## config.mk

```make
export PLATFORM = ihp-sg13g2
export DESIGN_NAME = serial_adder
export DESIGN_NICKNAME = d
export VERILOG_FILES = /design/src/rtl/serial_adder.sv
export SDC_FILE = /design/constraint.sdc
export NUM_CORES = 1
export LEC_CHECK = 0
export BUFFER_PORTS_ARGS = -buffer_cell sg13g2_buf_2
export CORE_MARGIN = 25
export CORE_UTILIZATION = 39
export DETAILED_ROUTE_END_ITERATION = 10
export PLACE_DENSITY = 0.62
export SKIP_LAST_GASP = 1
export SLEW_MARGIN = 20
export SYNTH_ARGS = -nofsm -noshare
export SYNTH_HDL_FRONTEND = slang
export SYNTH_HIERARCHICAL = 1
export SYNTH_SLANG_ARGS = --single-unit
```

## constraint.sdc

```tcl
create_clock -name clk -period 1.5 [get_ports clk]
set_clock_uncertainty 0.15 [all_clocks]
set_input_delay 0 -clock clk [delete_from_list [all_inputs] [get_ports clk]]
set_output_delay 0 -clock clk [all_outputs]
set_load 0.02 [all_outputs]
```

## src/rtl/serial_adder.sv

```systemverilog
// serial_adder -- bit-serial ripple adder.
//
// Adds two WIDTH-bit unsigned operands LSB-first, one bit per clock, using a
// single full-adder slice made of two ha half-adders and an OR for the carry.
// A one-cycle Start strobe loads the operands. The result appears with a
// one-cycle Done pulse WIDTH+1 edges later.
//
// Ports:
//   clk    rising-edge clock
//   rst    asynchronous active-high reset
//   Start  load request; accepted in IDLE or DONE, ignored in RUN
//   A, B   WIDTH-bit operands, captured on an accepted Start
//   Cin    carry-in, captured on an accepted Start
//   Busy   high while the addition is in progress
//   Done   one-cycle pulse; Sum/Cout valid while high
//   Sum    A + B + Cin mod 2^WIDTH (held until the next accepted Start)
//   Cout   carry out of bit WIDTH-1 (updated only on entry to DONE)

// Half adder used as the building block of the full-adder slice.
module ha (
  input  logic a,
  input  logic b,
  output logic s,
  output logic c
);
  assign s = a ^ b;
  assign c = a & b;
endmodule

module serial_adder #(
  parameter int WIDTH = 8
) (
  input  logic             clk,
  input  logic             rst,
  input  logic             Start,
  input  logic [WIDTH-1:0] A,
  input  logic [WIDTH-1:0] B,
  input  logic             Cin,
  output logic             Busy,
  output logic             Done,
  output logic [WIDTH-1:0] Sum,
  output logic             Cout
);

  localparam int CW = $clog2(WIDTH + 1);
  localparam logic [CW-1:0] LAST = CW'(WIDTH - 1);

  typedef enum logic [1:0] {
    IDLE,
    RUN,
    DONE
  } state_t;

  state_t state, state_next;

  logic [WIDTH-1:0] sa, sb, sum_shift;
  logic             c;
  logic [CW-1:0]    cnt;
  logic             sum1, carry1, s, carry2, carry_next;
  logic             accept, last_bit;

  // Full-adder slice: the first ha adds the two operand bits, the second
  // folds in the stored carry; either half producing a carry sets it.
  ha u_ha0 (.a(sa[0]), .b(sb[0]), .s(sum1), .c(carry1));
  ha u_ha1 (.a(sum1),  .b(c),     .s(s),    .c(carry2));

  assign carry_next = carry1 | carry2;

  // The result register doubles as the shift-in register: each new sum bit
  // enters at the top, so after WIDTH shifts bit 0 sits at the bottom.
  generate
    if (WIDTH == 1) begin : g_sum_w1
      assign sum_shift = s;
    end else begin : g_sum_wn
      assign sum_shift = {s, Sum[WIDTH-1:1]};
    end
  endgenerate

  assign accept   = Start && (state != RUN);
  assign last_bit = (cnt == LAST);

  // State register.
  always_ff @(posedge clk or posedge rst) begin
    if (rst) begin
      state <= IDLE;
    end else begin
      state <= state_next;
    end
  end

  // Next-state logic. A Start seen in DONE chains straight into a new RUN.
  always_comb begin
    state_next = state;
    case (state)
      IDLE:    if (Start) state_next = RUN;
      RUN:     if (last_bit) state_next = DONE;
      DONE:    state_next = Start ? RUN : IDLE;
      default: state_next = IDLE;
    endcase
  end

  // Datapath and registered status outputs. Busy/Done are registered from
  // the next state so they line up exactly with the state they describe.
  always_ff @(posedge clk or posedge rst) begin
    if (rst) begin
      sa   <= '0;
      sb   <= '0;
      c    <= 1'b0;
      cnt  <= '0;
      Sum  <= '0;
      Cout <= 1'b0;
      Busy <= 1'b0;
      Done <= 1'b0;
    end else begin
      Busy <= (state_next == RUN);
      Done <= (state_next == DONE);
      if (accept) begin
        sa  <= A;
        sb  <= B;
        c   <= Cin;
        cnt <= '0;
      end else if (state == RUN) begin
        c   <= carry_next;
        sa  <= sa >> 1;
        sb  <= sb >> 1;
        Sum <= sum_shift;
        cnt <= cnt + CW'(1);
        // The carry out of the final bit is the overall carry-out.
        if (last_bit) begin
          Cout <= carry_next;
        end
      end
    end
  end

endmodule

```

## Word level (Yosys, flattened, before mapping)

Index checks and enable logic that the tools add are counted.

| word-level totals | value |
|---|---|
| flip-flop bits (word level) | 34 |

| cells by class | value |
|---|---|
| reductions and logical operators | 5 |
| mux-type cells | 12 |
| eq/ne operators | 6 |
| bitwise gates (word level) | 6 |
| add/subtract/negate cells | 1 |

Operator list:

| cell | count |
|---|---|
| $mux 8 | 4 |
| $mux 4 | 2 |
| $pmux 2 s3 | 1 |
| $add 4x1->4 const B | 1 |
| $eq 2x1->1 const B | 2 |
| $eq 2x2->1 const B | 2 |
| $eq 4x3->1 const B | 1 |
| $mux 2 | 2 |
| $mux 1 | 3 |
| $reduce_and 3->1 | 1 |
| $and 1x1->1 | 2 |
| $logic_not 2->1 | 1 |
| $ne 2x1->1 const B | 1 |
| $reduce_and 2->1 | 1 |
| $reduce_bool 2->1 | 1 |
| $xor 1x1->1 | 2 |
| $logic_and 1x1->1 | 1 |
| $not 1->1 | 1 |
| $or 1x1->1 | 1 |

## Logic depth before layout (Yosys ltp)

Gate-level depths: netlist (run 1).

| depth | value |
|---|---|
| depth in word-level cells | 5 |
| mapped depth | 5 |
| depth with buffers taken out | 5 |

## Modules after synthesis

Netlist (run 1), hierarchy kept.

Modules (own cells, without submodules):

| module | instances | area an instance (µm²) | sequential area each (µm²) | cells an instance |
|---|---|---|---|---|
| serial_adder | 1 | 2665.4 | 1567.6 | 137 |
| ha | 2 | 23.6 | 0.0 | 2 |

## Worst setup path after synthesis (run 1)

OpenSTA, ideal clock, no wires.

| timing path | value |
|---|---|
| path type | register -> register |
| start point | register state[0] |
| end point | register cnt[3] |
| setup time | 0.119 ns |
| period minus slack after synthesis | 1.031 ns |
| data arrival time | 0.762 ns |
| cell stages (with the launch flop) | 5 |
| slack | 0.469 ns |
| data required time | 1.231 ns |
| path buffers | 1 |
| cells stage by stage | dfrbpq_1 > nor2b_2 > buf_8 > mux2_2 > a21o_1 |

| between the ends | value |
|---|---|
| word-level cells in the longest chain between the ends | 3 |

Ends and longest elaborated chain:

| element | line | text |
|---|---|---|
| from (decl) | 54 | `state_t state, state_next;` |
| from (signal assigned) | 87 | `state <= state_next;` |
| $ne 2x1->1 | 79 | `assign accept = Start && (state != RUN);` |
| $logic_and 1x1->1 | 79 |  |
| $mux 4 or $reduce_bool 2->1 (tied branches) | - |  |
| to (signal assigned) | 127 | `cnt <= cnt + CW'(1);` |
| to (decl) | 58 | `logic [CW-1:0] cnt;` |

Parallel ways exist; a longest one is shown, timed or not.
A chain may end at the register's enable or synchronous reset.

## Final worst setup path (run 1)

| timing path | value |
|---|---|
| start point | register state[0] |
| end point | register sa[5] |

| between the ends | value |
|---|---|
| word-level cells in the longest chain between the ends | 3 |

Ends and longest elaborated chain:

| element | line | text |
|---|---|---|
| $ne 2x1->1 | 79 |  |
| $logic_and 1x1->1 | 79 |  |
| $mux 8 or $reduce_bool 2->1 (tied branches) | - |  |
| to (signal assigned) | 124 | `sa <= sa >> 1;` |
| to (decl) | 56 | `logic [WIDTH-1:0] sa, sb, sum_shift;` |

Parallel ways exist; a longest one is shown, timed or not.

==> results of run 1 <==
-- flip-flops by register name (all words and copies together) (netlist names) --
| register | flops |
|---|---|
| Done | 1 |
| Sum | 8 |
| sb | 8 |
| sa | 8 |
| c | 1 |
| Cout | 1 |
| state | 1 |
| cnt | 4 |
-- worst max-delay path by stage --
stage,start,to,slack [ns],depth (start not counted)
floorplan,state[0],cnt[3],0.47,4
global placement,state[0],sa[6],0.37,5
detailed placement,state[0],sa[5],0.29,5
CTS,Start,c,0.05,7
global route,state[0],sa[5],0.17,5
finish,state[0],sa[5],0.30,5
-- kinds of logic (layout without fill, tap and decap cells) --
logic type | Yosys count | count (layout) | share of synthesized area (%)
flip-flops | 32 | 32 | 57.8
AO/OA/AOI/OAI | 38 | 38 | 13.0
AND/OR/NAND/NOR | 45 | 45 | 14.3
multiplexers | 12 | 12 | 8.16
XOR/XNOR | 2 | 2 | 1.07
buffers and inverters | 12 | 81 | 5.69
-- repair_timing --
item | CTS | global route
hold buffers | 24 | 0
endpoints found under the hold margin | 24 | 0
endpoints found under the setup margin | 0 | 1
gates resized for setup | 0 | 1
-- layer usage --
layer | up-vias | wire length [µm]
Metal1 | 640 | -
Metal3 | 8 | 2030
Metal4 | 0 | 28
Metal5 | - | 0
Metal2 | 485 | 2820
-- per-stage QoR --
step           instance area [µm²]  hold slack [ns]
2_1_floorplan                 2710          -0.0420
3_3_place_gp                  2960           0.0278
3_5_place_dp                  2960           0.0392
4_1_cts                       3490            0.139
5_1_grt                       3480            0.159
6_report                      3480            0.138
-- final cells by class --
cell class	instances	area share [%]
repair buffers	69	22.1
flip-flops and latches	32	45.1
clock buffers	9	3.76
multi-input cells	97	28.5
inverters	3	0.522
-- worst max-delay path: cells and delay by family (launching register included) --
family / cells / cell delay [ns]
DFF: 1 / 0.21
buffers and inverters: 2 / 0.36
AOI/OAI and AO/OA: 1 / 0.04
and+or+nand+nor: 2 / 0.29
-- cell usage in the layout (no fill, tap or decap) --
master          n
dfrbpq_1       32
buf_2          29
dlygate4sd3_1  23
nand2_1        20
o21ai_1        19
and2_1         17
a21oi_1        17
buf_1          16
mux2_1         10
buf_4          10
nand3_1         3
mux2_2          2
a21o_1          2
inv_1           2
xor2_1          2
nor2b_2         1
inv_2           1
nand2b_2        1
nor3_2          1
or2_1           1
nor3_1          1
-- power by group through the flow --
stage | sequential [mW] | combinational [mW] | clock (mW)
after floorplan | 1.84 | 0.535 | 0
after global placement | 1.80 | 0.749 | 0
after detailed placement | 1.81 | 0.770 | 0
after CTS | 1.80 | 0.817 | 0.420
after global routing | 1.83 | 0.897 | 0.454
final | 1.79 | 0.797 | 0.405
==> impl_metrics.csv, run 1 <==
group,metric,value,unit
synthesis,synth_area,2710,µm²
timing,fin_crit_sh,79.9,%
floorplanning,core-area,6550,µm²
synthesis,ys_top_cells_by_area,"dfrbpq_1, mux2_1, o21ai_1",
drt,routedWlPerCell,23.2,µm
placement,gp_congestion,0.502,
cells_and_area,nets,232,
timing,rsz0062_at_grt,"no",
floorplanning,start_util,41.4,%
timing,fanout_violations,0,
global_routing,grt_overflow,0,
synthesis,synth_cell_type_count,20,
cells_and_area,fillers,372,
drt,vias_per_cell,5.40,
placement,dp_slack,0.291,ns
drt,vias,1133,
hold_path,hold_class,"reg2reg",
timing,hold_violations,0,
worst_setup_path,r2r-end,"sa[5]",
cts,tritoncts,"built",
synthesis,yosysTopAreaCell,"dfrbpq_1",
global_routing,grt_pass1_wl,7.88,mm
cts,clk_latency,0.22,ns
worst_setup_path,r2r_slack,0.30,ns
power_and_ir_drop,sw_frac_of_total,24.1,%
global_routing,grt_busiest_layer,"Metal2",
cts,clock_sinks,32,
hold_path,min_path_cells,2,
worst_setup_path,worstPathRequired,1.44,ns
floorplanning,die_width,133,µm
power_and_ir_drop,p_int,2.27,mW
timing,setup-violations-final,0,
worst_setup_path,path_cells,"nor2b_2 -> buf_1 -> buf_1 -> nand2_1 -> o21ai_1",
global_routing,metal4_usage,0,%
cts,cts_buffer_depth,2,
floorplanning,die_area,17800,µm²
power_and_ir_drop,finalPower,2.99,mW
synthesis,syn_avg_cell_area,19.2,µm²
drt,first_iter_violations,106,
synthesis,yosysSeqAreaShare,57.8,%
worst_setup_path,path_max_fanout,8,
placement,dp.cells,178,
cells_and_area,syn_to_final_growth,28.2,%
synthesis,synth_top_cells_by_count,"dfrbpq_1, nand2_1, o21ai_1",
cts,numCtsBuffers,9,
timing,slew_viol_final,0,
worst_setup_path,slowest_stage,"dfrbpq_1",
synthesis,syn_inst,141,
power_and_ir_drop,ir_worst_vdd,5.00,mV
cts,clk_pin_slew,0.04,ns
run_status,outcome,"completed",
placement,dp_hpwl,3.67,mm
flow_run,cap_violations,0,
cells_and_area,instances_no_fill,210,
global_routing,use_metal2,10.6,%
worst_setup_path,r2r_cells,5,
timing,timing.final.crit_period,1.20,ns
cells_and_area,multi_input_area,991,µm²
timing,tightest_slew,0.224,ns
power_and_ir_drop,p_switching,721,µW
global_routing,gr-usage-all-layers,4.07,%
cells_and_area,drive_gt1_share,21.4,%
timing,fin_tns_setup,0,ns
power_and_ir_drop,power.density,861,nW/µm²
timing,slew_headroom,91.1,%
cts,htreeDepth,3,
floorplanning,nWellTaps,0,
synthesis,synth_top_area_share,57.8,%
global_routing,grtUsagemetal3,6.16,%
worst_setup_path,path_class,"reg2reg",
drt,drt_wl_total,4.87,mm
drt,final_antenna_net_count,0,
drt,firstDrtPassIters,4,
global_routing,antenna_found_initial,0,
synthesis,synth_nets,161,
floorplanning,io_pins,31,
synthesis,synth_seq_cells,32,
power_and_ir_drop,leakage,216,nW
power_and_ir_drop,clockPowerShare,13.5,%
cells_and_area,antennaDiodeCount,0,
cells_and_area,register_area,1570,µm²
cts,cts_root_buffer,"buf_4",
power_and_ir_drop,comb_power_share,26.6,%
hold_path,holdPathEnd,"sb[1]",
hold_path,hold_path_startpoint,"sb[2]",
floorplanning,die_y,133,µm
worst_setup_path,rr_startpoint,"state[0]",
synthesis,ys_warn_count,5,
worst_setup_path,worst_setup_path_start_kind,"flip-flop",
worst_setup_path,max_stage_delay,0.21,ns
power_and_ir_drop,seq_power_share,59.9,%
worst_setup_path,cpMostUsedCell,"buf_1",
worst_setup_path,arrival,1.14,ns
worst_setup_path,critical_path.endpoint_type,"flip-flop",
cts,post-cts-setup-buffers,0,
cells_and_area,utilization,53.0,%
drt,drc_errors,0,
synthesis,synth_top_flop_cell,"dfrbpq_1",
timing,max_freq,0.834,GHz
synthesis,yosysMostFrequentCell,"dfrbpq_1",
placement,port-buffer-count,30,
global_routing,grt_max_degree,9,
timing,worst_slack,0.301,ns
floorplanning,rows,21,
global_routing,grt_pass1_vias,1249,
(Power assumes the default switching activity.)
==> run 2, diff against run 1 <==
Settings changed: PLACE_DENSITY 0.62 to 0.64.
Clock period 1.5 ns to 1.01 ns, I/O delays scaled along.
==> impl_metrics.csv, run 2 (synthesis gave the netlist of run 1 again) <==
group,metric,value,unit
cells_and_area,fillers,363,
cts,clk_latency,0.22,ns
floorplanning,die_area,17800,µm²
worst_setup_path,slowest_stage,"dfrbpq_1",
cells_and_area,top_regs,"Sum (8), sa (8), sb (8)",
worst_setup_path,r2r_cells,3,
cells_and_area,utilization,54.9,%
cts,cts_buffer_depth,2,
timing,setup-violations-final,0,
floorplanning,nWellTaps,0,
global_routing,grt_pass1_vias,1307,
timing,slew_viol_final,0,
worst_setup_path,path_class,"reg2reg",
placement,port-buffer-count,30,
worst_setup_path,startpoint,"cnt[0]",
cells_and_area,final_common_cell,"buf_2",
cts,htreeDepth,3,
worst_setup_path,arrival,0.94,ns
timing,fin_crit_sh,97.6,%
worst_setup_path,worstPathRequired,0.96,ns
worst_setup_path,max_stage_delay,0.19,ns
cts,cts_root_buffer,"buf_4",
cells_and_area,drive_gt1_share,23.9,%
cts,clock_sinks,32,
global_routing,grt_max_degree,9,
global_routing,gr-usage-all-layers,4.10,%
drt,vias,1206,
run_status,outcome,"completed",
floorplanning,die_width,133,µm
timing,max_freq,1.01,GHz
power_and_ir_drop,leakage,209,nW
hold_path,hold_class,"reg2reg",
drt,drc_errors,0,
timing,slew_headroom,90.4,%
timing,fanout_violations,0,
flow_run,cap_violations,0,
cts,numCtsBuffers,9,
drt,vias_per_cell,5.34,
drt,final_antenna_net_count,0,
power_and_ir_drop,power.density,1310,nW/µm²
drt,drt_wl_total,5.01,mm
worst_setup_path,r2r_slack,0.02,ns
drt,routedWlPerCell,22.2,µm
cells_and_area,syn_to_final_growth,32.7,%
global_routing,grt_pass1_wl,7.96,mm
cells_and_area,nets,241,
worst_setup_path,worst_setup_path_start_kind,"flip-flop",
timing,timing.final.crit_period,0.986,ns
floorplanning,io_pins,31,
worst_setup_path,r2r-end,"Cout",
floorplanning,core-area,6550,µm²
global_routing,antenna_found_initial,0,
worst_setup_path,rr_startpoint,"cnt[0]",
placement,gp_congestion,0.498,
timing,tightest_slew,0.241,ns
worst_setup_path,cp_top_family,"simple AND/OR/NAND/NOR gates",
global_routing,grt_overflow,0,
power_and_ir_drop,ir_worst_vdd,13.0,mV
cts,tritoncts,"built",
worst_setup_path,crit_end,"Cout",
drt,firstDrtPassIters,4,
worst_setup_path,critPathBufInv,0,
cells_and_area,antennaDiodeCount,0,
floorplanning,start_util,41.4,%
floorplanning,rows,21,
timing,holdWs,0.137,ns
worst_setup_path,critical_path.endpoint_type,"flip-flop",
worst_setup_path,path_cells,"nand3_1 -> nor3_2 -> mux2_1",
worst_setup_path,path_max_fanout,3,
cells_and_area,final_cell_mix,"buf_2, buf_1, dfrbpq_1",
timing,hold_violations,0,
placement,dp_hpwl,3.67,mm
cts,clk_pin_slew,0.04,ns
timing,rsz0062_at_grt,"yes",
drt,first_iter_violations,64,
floorplanning,die_y,133,µm
worst_setup_path,cp.depth,3,
-- run 2: cell count changes in the layout (fill, tap and decap cells not counted) --
cell and delta:
buf_4 -1, dfrbpq_1 -3, dlygate4sd3_1 -4, inv_4 +1, buf_1 +14, dfrbpq_2 +3
buf_2 +5, inv_2 -1, buf_8 +2
-- run 2: worst reg2reg max path, stage delays in order, from the launching register on --
cell      delay (ns)
dfrbpq_1        0.19
nand3_1         0.17
nor3_2          0.17
mux2_1          0.19
-- run 2: layout make-up --
cell class	instances	area, µm²	share of cell area (%)
Clock buffer	16	181	5.04
Inverter	3	21.8	0.605
Multi-Input combinational cell	97	991	27.5
Sequential cell	32	1570	43.7
Timing Repair Buffer	78	833	23.1
-- run 2: worst min path at each step --
| stage | to | slack, ns | depth (start not counted) | start |
|---|---|---|---|---|
| floorplan | sa[7] | -0.04 | 2 | A[7] |
| global placement | sb[7] | 0.03 | 3 | B[7] |
| detailed placement | sa[7] | 0.03 | 3 | A[7] |
| CTS | sa[2] | 0.14 | 2 | sa[3] |
| global route | sa[2] | 0.15 | 2 | sa[3] |
| finish | sa[4] | 0.14 | 2 | sa[5] |
-- run 2: routing by layer --
metal	global-route usage, %	up-vias	wire (µm)
Metal5	0	-	0
Metal2	10.8	526	2860
Metal4	0.130	0	80
Metal3	6.08	14	2070
Metal1	-	666	-
-- run 2: report_power, final --
part	internal, mW	total (mW)	switching, mW
sequential	2.46	2.66	0.201
clock	0.403	0.716	0.313
combinational	0.708	1.33	0.626
total	3.57	4.71	1.14
-- run 2: what timing repair did --
item / in CTS / in global routing
setup endpoints to repair: 0 / 17
gates resized for setup: 0 / 6
setup buffers: 0 / 6
endpoints found under the hold margin: 21 / 0
hold buffers: 19 / 0
-- run 2: metrics by stage --
step	cell area (µm²)	power [mW]	setup WS (ns)	setup TNS, ns	std cells
after floorplan	2710	3.54	0.0314	0	141
after global placement	3040	3.86	0.0518	0	185
after detailed placement	3040	3.92	0.0251	0	185
after CTS	3540	4.70	0.0105	0	220
after global routing	3600	4.97	-0.0466	-0.126	226
final	3600	4.71	0.0240	0	226
==> run 3, diff against run 2 <==
Settings changed: CORE_MARGIN 25 to 24.
==> impl_metrics.csv, run 3 (synthesis gave the netlist of run 1 again) <==
group,metric,value,unit
run_status,outcome,"completed",
timing,fin_crit_sh,95.4,%
timing,hold_violations,0,
floorplanning,die_area,17300,µm²
global_routing,antenna_found_initial,0,
global_routing,grt_overflow,0,
floorplanning,die_y,131,µm
timing,max_freq,1.04,GHz
floorplanning,io_pins,31,
drt,vias_per_cell,5.35,
cts,clk_latency,0.22,ns
placement,dp_hpwl,3.75,mm
cts,htreeDepth,3,
worst_setup_path,path_class,"in2async",
drt,drc_errors,0,
flow_run,cap_violations,0,
cells_and_area,fillers,363,
drt,first_iter_violations,65,
worst_setup_path,worstPathRequired,0.89,ns
global_routing,grt_max_degree,9,
floorplanning,rows,21,
hold_path,hold_class,"in2reg",
cts,cts_buffer_depth,2,
floorplanning,die_width,131,µm
worst_setup_path,r2r-end,"cnt[3]",
placement,gp_congestion,0.500,
worst_setup_path,worst_setup_path_start_kind,"input pin",
cells_and_area,final_common_cell,"buf_2",
global_routing,grt_pass1_wl,8.29,mm
worst_setup_path,path_max_fanout,8,
cts,clock_sinks,32,
power_and_ir_drop,power.density,1300,nW/µm²
power_and_ir_drop,ir_worst_vdd,4.90,mV
floorplanning,nWellTaps,0,
global_routing,gr-usage-all-layers,4.44,%
drt,vias,1214,
cells_and_area,drive_gt1_share,24.7,%
timing,setup-violations-final,0,
cells_and_area,top_regs,"Sum (8), sa (8), sb (8)",
worst_setup_path,arrival,0.84,ns
timing,fin_tns_setup,0,ns
drt,final_antenna_net_count,0,
hold_path,holdPathEnd,"sb[0]",
worst_setup_path,r2r_slack,0.05,ns
floorplanning,start_util,41.2,%
drt,drt_wl_total,5.15,mm
timing,timing.final.crit_period,0.963,ns
timing,fanout_violations,0,
global_routing,grt_pass1_vias,1312,
timing,slew_viol_final,0,
timing,slew_headroom,90.5,%
cts,clk_pin_slew,0.04,ns
cts,cts_root_buffer,"buf_4",
hold_path,min_path_cells,5,
power_and_ir_drop,finalPower,4.82,mW
worst_setup_path,r2r_cells,4,
cells_and_area,instances_no_fill,227,
hold_path,hold_path_startpoint,"Start",
cells_and_area,nets,242,
power_and_ir_drop,leakage,207,nW
worst_setup_path,rr_startpoint,"cnt[2]",
cells_and_area,final_cell_mix,"buf_2, dfrbpq_1, buf_1",
placement,port-buffer-count,30,
floorplanning,core-area,6590,µm²
cts,numCtsBuffers,9,
cells_and_area,antennaDiodeCount,0,
placement,dp.cells,184,
timing,tightest_slew,0.239,ns
cells_and_area,syn_to_final_growth,36.2,%
worst_setup_path,critical_path.endpoint_type,"asynchronous set/reset pin",
cts,tritoncts,"built",
drt,routedWlPerCell,22.7,µm
drt,firstDrtPassIters,4,
timing,rsz0062_at_grt,"yes",
-- run 3: cell count changes in the layout (fill, tap and decap cells not counted), sizes merged --
cell         before  now
dlygate4sd3      19   22
buf              75   73
-- run 3: critical path: stages --
cell           delay (ns)
dlygate4sd3_1        0.36
buf_2                0.07
inv_1                0.14
buf_1                0.27
-- run 3: repair_timing --
item | 4_1_cts | 5_1_grt
setup buffers | 0 | 5
hold buffers | 22 | 0
resized for setup | 0 | 3
hold endpoints to repair | 22 | 0
setup endpoints to repair | 0 | 9
-- run 3: area by class of cell --
class / instances / area (µm²) / area share, %
Clock buffer: 16 / 181 / 4.91
Inverter: 3 / 18.1 / 0.491
Multi-Input combinational cell: 97 / 994 / 26.9
Sequential cell: 32 / 1570 / 42.5
Timing Repair Buffer: 79 / 931 / 25.2
-- run 3: metrics by stage --
step | instance area (µm²) | worst slack (ns) | util, % | hold slack, ns
floorplan | 2710 | 0.0314 | - | -0.0420
global placement | 3110 | 0.0542 | 47.2 | 0.0253
CTS | 3650 | 0.0179 | 55.4 | 0.00577
detailed placement | 3110 | 0.0285 | 47.2 | 0.0387
finish | 3690 | 0.0468 | 56.0 | 0.00111
global route | 3690 | -0.0251 | 56.0 | 0.0481
-- run 3: how the worst max path moves through the flow --
| stage | from | to | cells after the start |
|---|---|---|---|
| 2_1_floorplan | state[0] | cnt[3] | 4 |
| 3_3_place_gp | state[0] | cnt[3] | 4 |
| 3_5_place_dp | state[0] | sb[5] | 6 |
| 4_1_cts | state[0] | sb[5] | 6 |
| 5_1_grt | state[0] | sb[5] | 6 |
| 6_report | rst | Cout | 4 |
-- run 3: report_power, final --
| group | switching, mW | internal (mW) |
|---|---|---|
| Sequential | 0.198 | 2.45 |
| Clock | 0.303 | 0.403 |
| Combinational | 0.645 | 0.821 |
| Total | 1.15 | 3.67 |
-- run 3: metal layers --
metal   routed length, µm  GRT usage, %
Metal5                  0             0
Metal4                 28             0
Metal3               2160          6.80
Metal2               2960          11.5
